### config.mk
export PLATFORM = asap7
export DESIGN_NAME = router_pkt_fifo_flat
export DESIGN_NICKNAME = d
export VERILOG_FILES = /design/src/rtl/router_pkg.sv /design/src/rtl/router_pkt_fifo_if.sv /design/src/rtl/router_fifo_mem.sv /design/src/rtl/router_pkt_fifo.sv /design/src/flat_wrapper.sv
export SDC_FILE = /design/constraint.sdc
export NUM_CORES = 1
export LEC_CHECK = 0
export BUFFER_PORTS_ARGS = -buffer_cell BUFx2_ASAP7_75t_R
export CAP_MARGIN = 20
export CORE_MARGIN = 1
export CORE_UTILIZATION = 62
export CORNER = WC
export CTS_CLUSTER_DIAMETER = 40
export DETAILED_ROUTE_END_ITERATION = 8
export PLACE_DENSITY_LB_ADDON = 0.1
export REMOVE_ABC_BUFFERS = 1
export SYNTH_ARGS = -nofsm -noshare
export SYNTH_HDL_FRONTEND = slang
export SYNTH_SLANG_ARGS = --single-unit
### constraint.sdc
# times in ps, capacitances in fF
create_clock -name clk -period 637 [get_ports clk]
set_input_delay 31.85 -clock clk [delete_from_list [all_inputs] [get_ports clk]]
set_output_delay 31.85 -clock clk [all_outputs]
set_load 0.5 [all_outputs]
### src/rtl/router_pkg.sv
// router_pkg: shared defaults, tagged-entry type and header length helper for the router FIFO
package router_pkg;
    localparam int DATA_W_DEF   = 8;
    localparam int DEPTH_DEF    = 16;
    localparam int LEN_LSB_DEF  = 2;
    localparam int AFULL_TH_DEF = 14;

    typedef struct packed {
        logic                  hdr;
        logic [DATA_W_DEF-1:0] data;
    } entry_t;

    function automatic logic [DATA_W_DEF-LEN_LSB_DEF-1:0] hdr_len(input logic [DATA_W_DEF-1:0] d);
        return d[DATA_W_DEF-1:LEN_LSB_DEF];
    endfunction
endpackage

### src/rtl/router_pkt_fifo_if.sv
// router_pkt_fifo_if: write/read handshake and status bundle of the packet FIFO
interface router_pkt_fifo_if #(
    parameter int DATA_W = router_pkg::DATA_W_DEF,
    parameter int DEPTH  = router_pkg::DEPTH_DEF
);
    localparam int CW = $clog2(DEPTH) + 1;
    logic              wr_en;
    logic              lfd_state;
    logic [DATA_W-1:0] data_in;
    logic              rd_en;
    logic [DATA_W-1:0] data_out;
    logic              empty;
    logic              full;
    logic              almost_full;
    logic [CW-1:0]     count;
    logic              pkt_busy;
    logic              pkt_end;
    logic              pkt_err;

    modport master (
        output wr_en, lfd_state, data_in, rd_en,
        input  data_out, empty, full, almost_full, count, pkt_busy, pkt_end, pkt_err
    );
    modport slave (
        input  wr_en, lfd_state, data_in, rd_en,
        output data_out, empty, full, almost_full, count, pkt_busy, pkt_end, pkt_err
    );
endinterface

### src/rtl/router_fifo_mem.sv
// router_fifo_mem: tagged-entry storage with one write port, a registered data read and a header look-ahead
module router_fifo_mem
    import router_pkg::*;
#(
    parameter int DATA_W  = DATA_W_DEF,
    parameter int DEPTH   = DEPTH_DEF,
    parameter int LEN_LSB = LEN_LSB_DEF
) (
    input  logic                       clk,
    input  logic                       resetn,
    input  logic                       clr,
    input  logic                       we,
    input  logic [$clog2(DEPTH)-1:0]   waddr,
    input  logic [DATA_W:0]            wdata,
    input  logic                       re,
    input  logic [$clog2(DEPTH)-1:0]   raddr,
    output logic [DATA_W:LEN_LSB]      head,
    output logic [DATA_W-1:0]          rdata
);
    logic [DATA_W:0] mem [DEPTH];

    // storage array, no reset needed since occupancy guards every read
    always_ff @(posedge clk) begin
        if (we) mem[waddr] <= wdata;
    end

    // registered read data, cleared together with the FIFO state
    always_ff @(posedge clk or negedge resetn) begin
        if (!resetn) rdata <= '0;
        else if (clr) rdata <= '0;
        else if (re) rdata <= mem[raddr][DATA_W-1:0];
    end

    // tag and length field of the entry about to be read
    assign head = mem[raddr][DATA_W:LEN_LSB];
endmodule

### src/rtl/router_pkt_fifo.sv
// router_pkt_fifo: packet-aware synchronous FIFO with occupancy flags and packet framing checks
module router_pkt_fifo
    import router_pkg::*;
#(
    parameter int DATA_W   = DATA_W_DEF,
    parameter int DEPTH    = DEPTH_DEF,
    parameter int LEN_LSB  = LEN_LSB_DEF,
    parameter int AFULL_TH = AFULL_TH_DEF
) (
    input  logic             clk,
    input  logic             resetn,
    input  logic             soft_reset,
    router_pkt_fifo_if.slave bus
);
    localparam int AW = $clog2(DEPTH);
    localparam int CW = AW + 1;
    localparam int LW = DATA_W - LEN_LSB;
    localparam int RW = (LW + 1 > 7) ? LW + 1 : 7;

    logic [AW-1:0]        wr_ptr;
    logic [AW-1:0]        rd_ptr;
    logic [CW-1:0]        cnt;
    logic [RW-1:0]        rem_cnt;
    logic                 pkt_end_q;
    logic                 pkt_err_q;
    logic                 empty_c;
    logic                 full_c;
    logic                 do_wr;
    logic                 do_rd;
    logic [DATA_W:LEN_LSB] head;
    logic [DATA_W-1:0]    rdata;

    assign empty_c = cnt == '0;
    assign full_c  = cnt == CW'(DEPTH);
    assign do_wr   = bus.wr_en && !full_c && !soft_reset;
    assign do_rd   = bus.rd_en && !empty_c && !soft_reset;

    router_fifo_mem #(.DATA_W(DATA_W), .DEPTH(DEPTH), .LEN_LSB(LEN_LSB)) u_mem (
        .clk   (clk),
        .resetn(resetn),
        .clr   (soft_reset),
        .we    (do_wr),
        .waddr (wr_ptr),
        .wdata ({bus.lfd_state, bus.data_in}),
        .re    (do_rd),
        .raddr (rd_ptr),
        .head  (head),
        .rdata (rdata)
    );

    // pointers wrap naturally; occupancy is tracked explicitly so full and empty never alias
    always_ff @(posedge clk or negedge resetn) begin
        if (!resetn) begin
            wr_ptr <= '0;
            rd_ptr <= '0;
            cnt    <= '0;
        end else if (soft_reset) begin
            wr_ptr <= '0;
            rd_ptr <= '0;
            cnt    <= '0;
        end else begin
            if (do_wr) wr_ptr <= wr_ptr + 1'b1;
            if (do_rd) rd_ptr <= rd_ptr + 1'b1;
            cnt <= cnt + CW'(do_wr) - CW'(do_rd);
        end
    end

    // packet framing: headers load payload+parity, bytes count down, misframed bytes latch the error
    always_ff @(posedge clk or negedge resetn) begin
        if (!resetn) begin
            rem_cnt   <= '0;
            pkt_end_q <= 1'b0;
            pkt_err_q <= 1'b0;
        end else if (soft_reset) begin
            rem_cnt   <= '0;
            pkt_end_q <= 1'b0;
            pkt_err_q <= 1'b0;
        end else begin
            pkt_end_q <= do_rd && !head[DATA_W] && rem_cnt == RW'(1);
            if (do_rd) begin
                if (head[DATA_W]) rem_cnt <= RW'(head[DATA_W-1:LEN_LSB]) + RW'(1);
                else if (rem_cnt != '0) rem_cnt <= rem_cnt - RW'(1);
                if (head[DATA_W] ? rem_cnt != '0 : rem_cnt == '0) pkt_err_q <= 1'b1;
            end
        end
    end

    assign bus.data_out    = rdata;
    assign bus.empty       = empty_c;
    assign bus.full        = full_c;
    assign bus.almost_full = cnt >= CW'(AFULL_TH);
    assign bus.count       = cnt;
    assign bus.pkt_busy    = rem_cnt != '0;
    assign bus.pkt_end     = pkt_end_q;
    assign bus.pkt_err     = pkt_err_q;
endmodule

### src/flat_wrapper.sv
// flat-port wrapper written by rule: the top's interface ports become plain ports
module router_pkt_fifo_flat import router_pkg::*;
#(
    parameter int DATA_W   = DATA_W_DEF,
    parameter int DEPTH    = DEPTH_DEF,
    parameter int LEN_LSB  = LEN_LSB_DEF,
    parameter int AFULL_TH = AFULL_TH_DEF
)
  (clk, resetn, soft_reset, bus_wr_en, bus_lfd_state, bus_data_in, bus_rd_en, bus_data_out, bus_empty, bus_full, bus_almost_full, bus_count, bus_pkt_busy, bus_pkt_end, bus_pkt_err);
  router_pkt_fifo_if #(.DATA_W(DATA_W), .DEPTH(DEPTH)) bus_i ();
  input  logic clk;
  input  logic resetn;
  input  logic soft_reset;
  input wire logic [$bits(bus_i.wr_en)-1:0] bus_wr_en;
  input wire logic [$bits(bus_i.lfd_state)-1:0] bus_lfd_state;
  input wire logic [$bits(bus_i.data_in)-1:0] bus_data_in;
  input wire logic [$bits(bus_i.rd_en)-1:0] bus_rd_en;
  output wire logic [$bits(bus_i.data_out)-1:0] bus_data_out;
  output wire logic [$bits(bus_i.empty)-1:0] bus_empty;
  output wire logic [$bits(bus_i.full)-1:0] bus_full;
  output wire logic [$bits(bus_i.almost_full)-1:0] bus_almost_full;
  output wire logic [$bits(bus_i.count)-1:0] bus_count;
  output wire logic [$bits(bus_i.pkt_busy)-1:0] bus_pkt_busy;
  output wire logic [$bits(bus_i.pkt_end)-1:0] bus_pkt_end;
  output wire logic [$bits(bus_i.pkt_err)-1:0] bus_pkt_err;
  assign bus_i.wr_en = bus_wr_en;
  assign bus_i.lfd_state = bus_lfd_state;
  assign bus_i.data_in = bus_data_in;
  assign bus_i.rd_en = bus_rd_en;
  assign bus_data_out = bus_i.data_out;
  assign bus_empty = bus_i.empty;
  assign bus_full = bus_i.full;
  assign bus_almost_full = bus_i.almost_full;
  assign bus_count = bus_i.count;
  assign bus_pkt_busy = bus_i.pkt_busy;
  assign bus_pkt_end = bus_i.pkt_end;
  assign bus_pkt_err = bus_i.pkt_err;
  router_pkt_fifo #(.DATA_W(DATA_W), .DEPTH(DEPTH), .LEN_LSB(LEN_LSB), .AFULL_TH(AFULL_TH)) u_core (.clk(clk), .resetn(resetn), .soft_reset(soft_reset), .bus(bus_i));
endmodule
* Word level (Yosys, flattened, before mapping)
Memories as Yosys holds them, arrays and structs flattened.
Cells that the tools add are included.
** Storage, ports and cells
- Input bits :: 14
- Register bits :: 30
- Logic and storage cells :: 54
- Memory bits (writable) :: 144
- Memories :: 1
** Operators by class
- Multiplexer cells :: 18
- Order comparisons :: 1
- Reduce and logical (&&, ||, !) cells :: 19
- Add/subtract/negate cells :: 6
- Equal/unequal tests :: 2
** Memories
- u_core.u_mem.mem :: depth 16, bits a word 9, rd ports 1, clocked after memory_dff 0, wr ports 1, line router_fifo_mem.sv:20 : logic [DATA_W:0] mem [DEPTH];
** Operators by type and width (number)
- 2-to-1 mux 7 bit :: 4
- 2-to-1 mux 4 bit :: 4
- 2-to-1 mux 8 bit :: 2
- adder 4 x 1 -> 4 bit, second input constant :: 2
- adder 6 x 1 -> 7 bit, second input constant :: 1
- == test 7 x 1 -> 1 bit, second input constant :: 1
- zero test 7 bit :: 1
- 2-to-1 mux 1 bit :: 7
- nonzero test 7 bit :: 1
- subtractor 7 x 1 -> 7 bit, second input constant :: 1
- logical AND 1 bit :: 6
- nonzero test 2 bit :: 3
- adder 5 x 1 -> 5 bit :: 1
- == test 5 bit, second input constant :: 1
- >= comparator 5 x 4 -> 1 bit, second input constant :: 1
- zero test 5 bit :: 1
- 2-to-1 mux 5 bit :: 1
- subtractor 5 x 1 -> 5 bit :: 1
- zero test 1 bit :: 4
- AND reduction 2 bit :: 2
- nonzero test 3 bit :: 1

* Depth between registers and ports, before layout
Gate-level depths: netlist of the first run.
- Depth in word-level cells :: 7
- Gate-level depth with buffers :: 11

* Modules after synthesis
Synthesis of the first run repeated with hierarchy kept, for this count alone.
** Second synthesis, totals
- Cells, all modules :: 940
- Area, all modules :: 123.755 µm²
** By module, submodules not included
- router_fifo_mem :: area each 102.702 µm², times used 1, sequential area each 45.023 µm², cells an instance 786
- router_pkt_fifo :: area each 21.054 µm², times used 1, sequential area each 8.340 µm², cells an instance 154

* Worst setup path before layout of the first run
OpenSTA, ideal clock, no wires.
- Path kind :: flip-flop to flip-flop
- Start point :: register u_core.cnt[1] (netlist: u_core.bus.count[1])
- End point :: register u_core.cnt[4] (netlist: u_core.bus.count[4])
- Setup slack :: 46.1 ps
- Stages on the path, launching flop included :: 11
- Period minus slack after synthesis :: 590.9 ps
- Arrival time :: 557.0 ps
- Library setup time :: 33.9 ps
- Required time :: 603.1 ps
- Path through :: DFFASRHQNx1 AND5x2 OR3x1 AND2x2 OA21x2 FAx1 AND4x1 INVx1 OA21x2 XNOR2x2 AND2x2
** RTL lines
- start: declaration :: line router_pkt_fifo.sv:22 : logic [CW-1:0] cnt;
- start signal: assignment :: line router_pkt_fifo.sv:64 : cnt <= cnt + CW'(do_wr) - CW'(do_rd);
- zero test 5 bit :: line router_pkt_fifo.sv:33 : assign empty_c = cnt == '0;
- net bus_empty :: line flat_wrapper.sv:19 : output wire logic [$bits(bus_i.empty)-1:0] bus_empty;
- zero test 1 bit :: line router_pkt_fifo.sv:36 : assign do_rd = bus.rd_en && !empty_c && !soft_reset;
- logical AND 1 bit (2 in a row) :: line router_pkt_fifo.sv:36
- subtractor 5 x 1 -> 5 bit :: line router_pkt_fifo.sv:64
- 2-to-1 mux 5 bit :: line router_pkt_fifo.sv:57 : end else if (soft_reset) begin
The timed path passes the listed nets, and every way through them passes these cells.
A chain may end at the register's enable or synchronous reset.

* Worst setup path after layout of the first run
- Start point :: register u_core.rd_ptr[1]
- End point :: register u_core.pkt_err_q (netlist: u_core.bus.pkt_err)
** Between the ends
- Longest elaborated chain between the ends :: 4
** RTL lines
- start: declaration :: line router_pkt_fifo.sv:21 : logic [AW-1:0] rd_ptr;
- start signal: assignment :: line router_pkt_fifo.sv:63 : if (do_rd) rd_ptr <= rd_ptr + 1'b1;
- memory (16 x 9 bit)
- 2-to-1 mux 1 bit :: line router_pkt_fifo.sv:83 : if (head[DATA_W] ? rem_cnt != '0 : rem_cnt == '0) pkt_err_q <= 1'b1;
- nonzero test 2 bit (no line)
- AND reduction 2 bit (no line)
- end signal: assignment :: line router_pkt_fifo.sv:73 : pkt_err_q <= 1'b0;
- end signal: assignment :: line router_pkt_fifo.sv:77 : pkt_err_q <= 1'b0;
- end signal: assignment :: line router_pkt_fifo.sv:83
- end: declaration :: line router_pkt_fifo.sv:25 : logic pkt_err_q;
Every way passes these cells.

==> results of run 1 <==
[cell usage after synthesis, drive strengths merged (2+ instances only)]
cell type	n
AO33	2
OA211	71
AO21	131
NAND2	128
OR2	6
AO22	2
AO31	3
OAI21	6
OR3	30
DFFHQN	144
AND2	22
AOI21	3
AND5	3
OA21	54
XNOR2	17
DFFASRHQN	30
INV	103
BUF	82
NOR2	99
OA33	6
AO32	7
AND4	6
AND3	35
[metal layers]
layer  wire (um)  global-route usage, %  part of all wire [%]
M2           987                   27.7                    40
M3          1190                   22.8                    49
M4           237                   2.83                   9.7
M5            28                   1.72                   1.1
M6             2                      0                 0.082
M7             0                      0                     0
[where the power goes]
group	leakage [nW]	switching, W	internal (W)	total (W)
Clock	116	0.0000993	0.000135	0.000234
Sequential	509	0.0000339	0.000313	0.000347
Combinational	1010	0.000167	0.000195	0.000363
[registers in the layout, summed over array words and instances (netlist names)]
register	cells
u_core.bus.count	5
u_core.bus.pkt_end	1
u_core.bus.pkt_err	1
u_core.rd_ptr	4
u_core.rem_cnt	7
u_core.u_mem.mem	144
u_core.u_mem.rdata	8
u_core.wr_ptr	4
[timing repair]
action,CTS,global route
hold buffers,21,4
setup buffers,0,0
hold endpoints to repair,179,13
[cell families after synthesis]
group | count (synthesis)
compound gates | 286
xor+xnor | 17
fa+ha+maj | 1
buf+inv | 185
flops | 174
other cells | 1
simple gates | 331
[final cells by class]
cell class                      instances  area (um2)
Tie cell                               30        1.31
Multi-Input combinational cell        635        62.2
Clock inverter                          7        1.11
Inverter                              103        4.58
Fill cell                            1072        64.0
Timing Repair Buffer                   79        6.21
Sequential cell                       174        53.4
Tap cell                              104        3.03
Clock buffer                           25        5.07
[stage by stage]
stage | cells | hold WS (ps)
2_1_floorplan | 942 | 3.60
3_3_place_gp | 1100 | 80.8
3_5_place_dp | 1100 | 81.6
4_1_cts | 1153 | 0.193
5_1_grt | 1157 | 1.03
6_report | 1157 | 2.83
[worst max path at each step]
stage	startpoint	end	slack [ps]	depth (start not counted)
floorplan	u_core.rd_ptr[0]$_DFFE_PN0P_	u_core.rem_cnt[4]$_DFFE_PN0P_	-411	7
global placement	u_core.bus.count[0]$_DFF_PN0_	u_core.bus.count[4]$_DFF_PN0_	70	10
detailed placement	u_core.bus.count[0]$_DFF_PN0_	u_core.bus.count[4]$_DFF_PN0_	70	10
CTS	u_core.rd_ptr[1]$_DFFE_PN0P_	u_core.bus.pkt_err$_DFFE_PN0P_	55	9
global route	u_core.rd_ptr[1]$_DFFE_PN0P_	u_core.bus.pkt_err$_DFFE_PN0P_	32	9
finish	u_core.rd_ptr[1]$_DFFE_PN0P_	u_core.bus.pkt_err$_DFFE_PN0P_	48	9
[worst register-to-register path, stage delays in order (launching register included)]
cell and delay (ps):
DFFASRHQNx1_ASAP7_75t_R 121, BUFx6f_ASAP7_75t_R 69, NAND2x1_ASAP7_75t_R 34, OA211x2_ASAP7_75t_R 57
OA33x2_ASAP7_75t_R 74, NAND2x2_ASAP7_75t_R 55, XNOR2x2_ASAP7_75t_R 70, OA21x2_ASAP7_75t_R 38
NOR2x1_ASAP7_75t_R 14, BUFx2_ASAP7_75t_R 27
==> out/results.tsv, run 1 <==
metric	value	unit
status	finished clean	
final core utilization	68.1	%
proportion of synthesized chip area in sequential cells	41.6	%
flop and latch count out of synthesis	174	
post-synth design cell area	128	um2
transition time at the pin with the least slew margin	206	ps
detailed-route via count	8611	
area share of and/or/nand/nor cells after synthesis	23.3	%
most frequent cells in the layout	DFFHQNx1_ASAP7_75t_R (144), AO21x1_ASAP7_75t_R (127), NAND2x1_ASAP7_75t_R (124)	
Layout area overhead	6.79	%
Clock Root Buffer	BUFx4_ASAP7_75t_R	
fin area	137	um2
starting density of the core	63.8	%
Total Negative Setup Slacks	0	ps
standard cell core area	201	um2
TritonCTS Buffers	17	
first-pass iteration count of the detailed router	5	
RR Endpoint	u_core.bus.pkt_err$_DFFE_PN0P_	
DRC marker count from the first detailed-route iteration	245	
combined global-route utilization of all metal layers	11.3	%
share of async-settable or async-resettable flops after synthesis	17.2	%
power after layout	0.000944	W
hold path startpoint	bus_data_in[4]	
routed wire length	2440	um
vertical die dimension	16.4	um
depth of the worst register-to-register path	9	
wire length of the first global-routing pass	3870	um
CP arrival	682	ps
mean instance size in the synthesized netlist	0.129	um2
Fin Clk Skew	8.94	ps
overall overflow remaining after global route	0	
vias per cell	7.44	
xor/xnor share of the synthesized area	2.14	%
post-route worst setup slack	47.6	ps
Crit path required time	730	ps
number of buffers on the longest clock path	2	
Cell Pwr Density	6900	nW/um2
setup repair after global routing missed its margin	no	
# DRC	0	
class of the worst hold path	input pin to flip-flop	
share of the cycle needed by the critical path after routing	92.5	%
end of the worst hold path	u_core.u_mem.mem[0][4]$_DFFE_PP_	
via count of the first global-routing pass	7659	
overall die area	268	um2
top achievable clock speed	1700	MHz
shortest clock period the worst path allows after layout	589	ps
delay of the slowest cell on the worst path	121	ps
Synthesis Warnings	1	
slowest cell on the critical path	DFFASRHQNx1_ASAP7_75t_R	
cell family with the largest share of critical-path delay	compound AO/OA/AOI/OAI gates	
critical path launch point type	flip-flop	
maximum number of pins on one net before global-route repair	45	
Max FO, Critical Path	32	
pre-CTS setup slack	70.0	ps
most common cell after layout, fill and taps aside	DFFHQNx1_ASAP7_75t_R	
number of top-level design ports	33	
fin. max-slew vios	0	
worst vdd ir	0.00263	V
standby leakage power	1630	nW
normalized max-slew margin	35.6	%
wire per inst	2.11	um
sink count of the clock tree	174	
cell type with the highest aggregate area in the netlist	DFFHQNx1_ASAP7_75t_R	
number of distinct library cells after synthesis	42	
count of mapped cells out of synthesis	995	
type of element capturing the critical path	flip-flop	
number of I/O port buffers	32	
combinational family with the most area after synthesis	simple AND/OR/NAND/NOR gates	
worst reg2reg path startpoint	u_core.rd_ptr[1]$_DFFE_PN0P_	
CTS H-tree lvls	4	
final number of hold-violating endpoints	0	
share of layout cells above drive strength 1	29.1	%
worst setup path class	flip-flop to flip-flop	
synthesized-area fraction occupied by adder cells	0.159	%
Max-cap violations	0	
clock latency reported for the late side of the worst-skew pair	127	ps
Die Wd	16.4	um
antenna fix cells	0	
number of antenna-violating nets in the routed design	0	
half-perimeter wire length after placement	1580	um
RD Place Congestion	0.605	
most instantiated flip-flop cell in the synthesis netlist	DFFHQNx1_ASAP7_75t_R	
CTS clk-pin slew, worst paths	26	ps
number of setup violations in the final report	0	
final net count	1055	
PostCTS Resize Cnt	0	
top post-synthesis cells by area	DFFHQNx1_ASAP7_75t_R (33%), DFFASRHQNx1_ASAP7_75t_R (8.9%), AO21x1_ASAP7_75t_R (8.7%)	
compound-gate portion of the synthesized area	23.0	%
combined buffer and inverter count along the critical path	2	
area post-placement	129	um2
instance count along the most critical hold path	3	
area share of the largest cell type after synthesis	32.7	%
crit path cell chain	BUFx6f > NAND2x1 > OA211x2 > OA33x2 > NAND2x2 > XNOR2x2 > OA21x2 > NOR2x1 > BUFx2	
Row Count	52	
clock tree from TritonCTS	done	
setup slack on the worst flop-to-flop path	48	ps
Note: power is estimated with default switching activity, not from simulation.
==> run 2: changes to the inputs <==
Clock period 637 ps to 570 ps, I/O delays scaled along.
==> out/results.tsv, run 2 (synthesized netlist as in run 1, its figures left out) <==
metric	value	unit
status	finished with violations	
failing checks	negative hold slack	
number of setup violations in the final report	0	
Fin Clk Skew	9.50	ps
transition time at the pin with the least slew margin	206	ps
final core utilization	68.9	%
number of buffers on the longest clock path	2	
standard cell core area	201	um2
WHS	-0.156	ps
half-perimeter wire length after placement	1640	um
post-route worst setup slack	8.70	ps
most common cell after layout, fill and taps aside	DFFHQNx1_ASAP7_75t_R	
detailed-route via count	8614	
sink count of the clock tree	174	
CTS clk-pin slew, worst paths	27	ps
cell count after placement	1112	
first-pass iteration count of the detailed router	4	
CP endpoint	u_core.rem_cnt[4]$_DFFE_PN0P_	
overall die area	268	um2
Layout area overhead	8.02	%
maximum number of pins on one net before global-route repair	41	
max reg flops	144	
TritonCTS Buffers	17	
critical path launch point type	flip-flop	
Clock Root Buffer	BUFx4_ASAP7_75t_R	
worst setup path class	flip-flop to flip-flop	
worst reg2reg path startpoint	u_core.rd_ptr[0]$_DFFE_PN0P_	
share of the cycle needed by the critical path after routing	98.5	%
CTS H-tree lvls	4	
most frequent cells in the layout	DFFHQNx1_ASAP7_75t_R (144), AO21x1_ASAP7_75t_R (127), NAND2x1_ASAP7_75t_R (123)	
RR Endpoint	u_core.rem_cnt[4]$_DFFE_PN0P_	
class of the worst hold path	input pin to flip-flop	
Final Non-Filler Cells	1176	
Reg with most FFs	u_core.u_mem.mem	
final number of hold-violating endpoints	1	
setup repair after global routing missed its margin	no	
# DRC	0	
Max FO, Critical Path	14	
DRC marker count from the first detailed-route iteration	235	
normalized max-slew margin	35.7	%
clock tree from TritonCTS	done	
standby leakage power	1660	nW
number of antenna-violating nets in the routed design	0	
Die Wd	16.4	um
final net count	1074	
beginning of the critical path	u_core.rd_ptr[0]$_DFFE_PN0P_	
top achievable clock speed	1780	MHz
Max-cap violations	0	
number of top-level design ports	33	
shortest clock period the worst path allows after layout	561	ps
overall overflow remaining after global route	0	
antenna fix cells	0	
number of I/O port buffers	32	
wire length of the first global-routing pass	3850	um
starting density of the core	63.8	%
RD Place Congestion	0.563	
Row Count	52	
clock latency reported for the late side of the worst-skew pair	127	ps
vias per cell	7.32	
setup slack on the worst flop-to-flop path	9	ps
fin. max-slew vios	0	
Total Negative Setup Slacks	0	ps
share of layout cells above drive strength 1	30.4	%
CP arrival	655	ps
routed wire length	2460	um
Regs by FF count	u_core.u_mem.mem (144), u_core.u_mem.rdata (8), u_core.rem_cnt (7)	
Cell Pwr Density	7640	nW/um2
depth of the worst register-to-register path	8	
vertical die dimension	16.4	um
via count of the first global-routing pass	7717	
Crit path required time	664	ps
worst vdd ir	0.00320	V
type of element capturing the critical path	flip-flop	
combined global-route utilization of all metal layers	11.3	%
pre-CTS setup slack	19.7	ps
wire per inst	2.09	um
-- run 2: layout make-up --
class | count | area [um2]
timing repair buffer | 98 | 7.70
sequential | 174 | 53.4
tie | 30 | 1.31
multi-input combinational | 635 | 62.3
fill | 1082 | 62.4
inverter | 103 | 4.58
tap | 104 | 3.03
clock buffer | 22 | 4.49
clock inverter | 10 | 1.72
-- run 2: timing repair --
| action | CTS | global route |
|---|---|---|
| endpoints found under the hold margin | 179 | 6 |
| resized for setup | 0 | 1 |
| setup endpoints to repair | 0 | 3 |
| hold buffers | 27 | 2 |
| setup buffers | 0 | 3 |
-- run 2: routing by layer --
| metal | up-vias | track usage [%] | wire [um] |
|---|---|---|---|
| M1 | 3395 | - | - |
| M2 | 4733 | 27.8 | 993 |
| M3 | 459 | 23.0 | 1210 |
| M4 | 23 | 2.33 | 236 |
| M5 | 4 | 1.81 | 25 |
| M6 | 0 | 0 | 1 |
| M7 | - | 0 | 0 |
-- run 2: how the worst min path moves through the flow --
| stage | start | end | cells after the start |
|---|---|---|---|
| global placement | resetn | u_core.bus.pkt_end$_DFF_PN0_ | 1 |
| CTS | bus_data_in[1] | u_core.u_mem.mem[5][1]$_DFFE_PP_ | 3 |
| global route | bus_data_in[1] | u_core.u_mem.mem[13][1]$_DFFE_PP_ | 3 |
| detailed placement | resetn | u_core.bus.pkt_end$_DFF_PN0_ | 1 |
| finish | bus_data_in[6] | u_core.u_mem.mem[13][6]$_DFFE_PP_ | 3 |
| floorplan | resetn | u_core.bus.count[0]$_DFF_PN0_ | 0 |
-- run 2: through the flow --
| step | instance area (um2) | total power (W) |
|---|---|---|
| floorplan | 121 | 0.000738 |
| global placement | 130 | 0.000804 |
| detailed placement | 130 | 0.000806 |
| CTS | 138 | 0.00106 |
| global route | 138 | 0.00109 |
| finish | 138 | 0.00106 |
-- run 2: critical path: stages (launching register included) --
cell	delay [ps]
DFFASRHQNx1_ASAP7_75t_R	114
BUFx6f_ASAP7_75t_R	53
INVx4_ASAP7_75t_R	29
OA211x2_ASAP7_75t_R	64
OA33x2_ASAP7_75t_R	78
NAND2x2_ASAP7_75t_R	34
BUFx2_ASAP7_75t_R	57
AO32x1_ASAP7_75t_R	54
AO31x2_ASAP7_75t_R	38
-- run 2: where the power goes --
| part | internal (W) | switching [W] | total [W] |
|---|---|---|---|
| Clock | 0.000139 | 0.000115 | 0.000254 |
| Sequential | 0.000350 | 0.0000348 | 0.000385 |
| Combinational | 0.000227 | 0.000191 | 0.000419 |
==> run 3: changes to the inputs <==
Settings changed: ABC_AREA set to 1.
==> out/results.tsv, run 3 <==
metric	value	unit
status	finished clean	
final core utilization	69.3	%
count of mapped cells out of synthesis	998	
most common cell after layout, fill and taps aside	DFFHQNx1_ASAP7_75t_R	
Synthesis Warnings	1	
maximum number of pins on one net before global-route repair	31	
worst vdd ir	0.00305	V
flop and latch count out of synthesis	174	
clock latency reported for the late side of the worst-skew pair	129	ps
Crit path required time	659	ps
TritonCTS Buffers	17	
post-route worst setup slack	5.89	ps
DRC marker count from the first detailed-route iteration	140	
leading post-synthesis cells by instance count	DFFHQNx1_ASAP7_75t_R (144), NOR2x1_ASAP7_75t_R (124), AO21x1_ASAP7_75t_R (114)	
Clock Root Buffer	BUFx4_ASAP7_75t_R	
critical path launch point type	flip-flop	
clock tree from TritonCTS	done	
worst reg2reg path startpoint	u_core.rd_ptr[0]$_DFFE_PN0P_	
cell type with the highest aggregate area in the netlist	DFFHQNx1_ASAP7_75t_R	
number of buffers on the longest clock path	2	
area post-placement	135	um2
# DRC	0	
CTS clk-pin slew, worst paths	29	ps
transition time at the pin with the least slew margin	221	ps
type of element capturing the critical path	flip-flop	
area share of the largest cell type after synthesis	32.1	%
half-perimeter wire length after placement	1770	um
CTS H-tree lvls	4	
setup slack on the worst flop-to-flop path	6	ps
post-synth design cell area	131	um2
final number of hold-violating endpoints	0	
fin area	144	um2
combined global-route utilization of all metal layers	11.8	%
setup repair after global routing missed its margin	yes	
top post-synthesis cells by area	DFFHQNx1_ASAP7_75t_R (32%), OA21x2_ASAP7_75t_R (8.8%), DFFASRHQNx1_ASAP7_75t_R (8.7%)	
most instantiated flip-flop cell in the synthesis netlist	DFFHQNx1_ASAP7_75t_R	
pre-CTS setup slack	9.09	ps
Max FO, Critical Path	23	
depth of the worst register-to-register path	12	
worst setup path class	flip-flop to flip-flop	
Regs by FF count	u_core.u_mem.mem (144), u_core.u_mem.rdata (8), u_core.rem_cnt (7)	
wire per inst	2.21	um
standard cell core area	207	um2
total area of multi-input combinational cells	64.5	um2
overall overflow remaining after global route	0	
Fin Clk Skew	13.6	ps
CP arrival	653	ps
proportion of synthesized chip area in sequential cells	40.8	%
first-pass iteration count of the detailed router	4	
Layout area overhead	9.69	%
fin. max-slew vios	0	
filler instances	1132	
via count of the first global-routing pass	7606	
standby leakage power	1820	nW
share of layout cells above drive strength 1	27.8	%
shortest clock period the worst path allows after layout	564	ps
number of I/O port buffers	32	
overall die area	273	um2
top achievable clock speed	1770	MHz
share of async-settable or async-resettable flops after synthesis	17.2	%
final net count	1106	
normalized max-slew margin	31.1	%
Cell Pwr Density	7350	nW/um2
vias per cell	7.33	
Row Count	53	
routed wire length	2680	um
sink count of the clock tree	174	
detailed-route via count	8874	
antenna fix cells	0	
vertical die dimension	16.5	um
max reg flops	144	
RD Place Congestion	0.575	
class of the worst hold path	input pin to async pin	
register area	53.4	um2
wire length of the first global-routing pass	4100	um
mean instance size in the synthesized netlist	0.131	um2
starting density of the core	63.2	%
Die Wd	16.5	um
Max-cap violations	0	
leading cell type by number of instances after synthesis	DFFHQNx1_ASAP7_75t_R	
most frequent cells in the layout	DFFHQNx1_ASAP7_75t_R (144), NOR2x1_ASAP7_75t_R (124), AO21x1_ASAP7_75t_R (114)	
Reg with most FFs	u_core.u_mem.mem	
number of setup violations in the final report	0	
share of the cycle needed by the critical path after routing	99.0	%
number of top-level design ports	33	
number of distinct library cells after synthesis	40	
RR Endpoint	u_core.rem_cnt[4]$_DFFE_PN0P_	
number of antenna-violating nets in the routed design	0	
==> run 3: cell count changes after synthesis, sizes merged, moves of 17 or more <==
cell and change:
AND3 -27, AO21 -17, AOI21 +21, NOR2 +27
OA21 +59, OA211 -69, OAI21 +42
==> run 3: final cells by class <==
class | instances | area share (%)
Inverter | 105 | 3.31
Clock inverter | 11 | 1.08
Clock buffer | 21 | 2.99
Sequential cell | 174 | 37.2
Tie cell | 30 | 0.914
Tap cell | 106 | 2.15
Multi-Input combinational cell | 642 | 44.9
Timing Repair Buffer | 121 | 7.47
==> run 3: power breakdown <==
group	internal (W)	switching (W)	leakage, nW
sequential	0.000349	0.0000273	503
combinational	0.000202	0.000226	1210
clock	0.000133	0.000115	109
total	0.000684	0.000369	1820
==> run 3: how the worst max path moves through the flow <==
stage | endpoint | slack [ps] | startpoint | depth (start not counted)
2_1_floorplan | u_core.rem_cnt[6]$_DFFE_PN0P_ | -450 | u_core.rd_ptr[0]$_DFFE_PN0P_ | 9
3_3_place_gp | u_core.rem_cnt[4]$_DFFE_PN0P_ | 14 | u_core.rd_ptr[0]$_DFFE_PN0P_ | 12
3_5_place_dp | u_core.bus.count[4]$_DFF_PN0_ | 9 | u_core.bus.count[2]$_DFF_PN0_ | 14
4_1_cts | u_core.rem_cnt[4]$_DFFE_PN0P_ | 4 | u_core.rd_ptr[0]$_DFFE_PN0P_ | 12
5_1_grt | u_core.rem_cnt[4]$_DFFE_PN0P_ | -12 | u_core.rd_ptr[0]$_DFFE_PN0P_ | 12
6_report | u_core.rem_cnt[4]$_DFFE_PN0P_ | 6 | u_core.rd_ptr[0]$_DFFE_PN0P_ | 12
==> run 3: stage by stage <==
stage          hold WS (ps)  total power, W  TNS [ps]  std cells
6_report               4.74         0.00105         0       1210
5_1_grt               0.214         0.00109     -12.0       1210
4_1_cts               0.603         0.00105         0       1204
3_5_place_dp           76.1        0.000803         0       1145
3_3_place_gp           75.7        0.000801         0       1145
2_1_floorplan         0.252        0.000722     -7963        951
==> run 3: layer usage <==
| layer | track usage, % | up-vias | part of all wire, % | wire, um |
|---|---|---|---|---|
| M1 | - | 3409 | - | - |
| M2 | 29.0 | 4964 | 40 | 1060 |
| M3 | 24.2 | 468 | 50 | 1340 |
| M4 | 2.13 | 33 | 8.9 | 238 |
| M5 | 1.80 | 0 | 1.1 | 29 |
| M6 | 0 | 0 | 0 | 0 |
| M7 | 0 | - | 0 | 0 |
==> run 3: what timing repair did <==
item                       4_1_cts  5_1_grt
setup buffers                    0        5
setup endpoints to repair        0        5
hold buffers                    27        0
resized for setup                0        6
hold endpoints to repair       131        0
==> run 3: worst max-delay path, stage by stage (launching register included) <==
cell                     delay [ps]
DFFASRHQNx1_ASAP7_75t_R         120
BUFx10_ASAP7_75t_R               55
BUFx6f_ASAP7_75t_R               41
NOR2x1_ASAP7_75t_R               27
OAI21x1_ASAP7_75t_R              18
AOI21x1_ASAP7_75t_R              22
OAI21x1_ASAP7_75t_R              28
NAND2x1_ASAP7_75t_R              50
NAND2x1_ASAP7_75t_R              30
NOR3x1_ASAP7_75t_R               43
XOR2x1_ASAP7_75t_R               43
NOR2x1_ASAP7_75t_R               20
OAI21x1_ASAP7_75t_R              19
==> run 3: cell families (layout without fill, tap and decap cells) <==
| family | after synthesis | in the layout | share of synthesized area [%] |
|---|---|---|---|
| simple gates | 296 | 296 | 20.8 |
| flops | 174 | 174 | 40.8 |
| compound gates | 335 | 335 | 27.1 |
| xor+xnor | 10 | 10 | 1.24 |
| fa+ha+maj | 1 | 1 | 0.156 |
| buf+inv | 181 | 258 | 9.92 |
| other cells | 1 | 30 | 0.0334 |
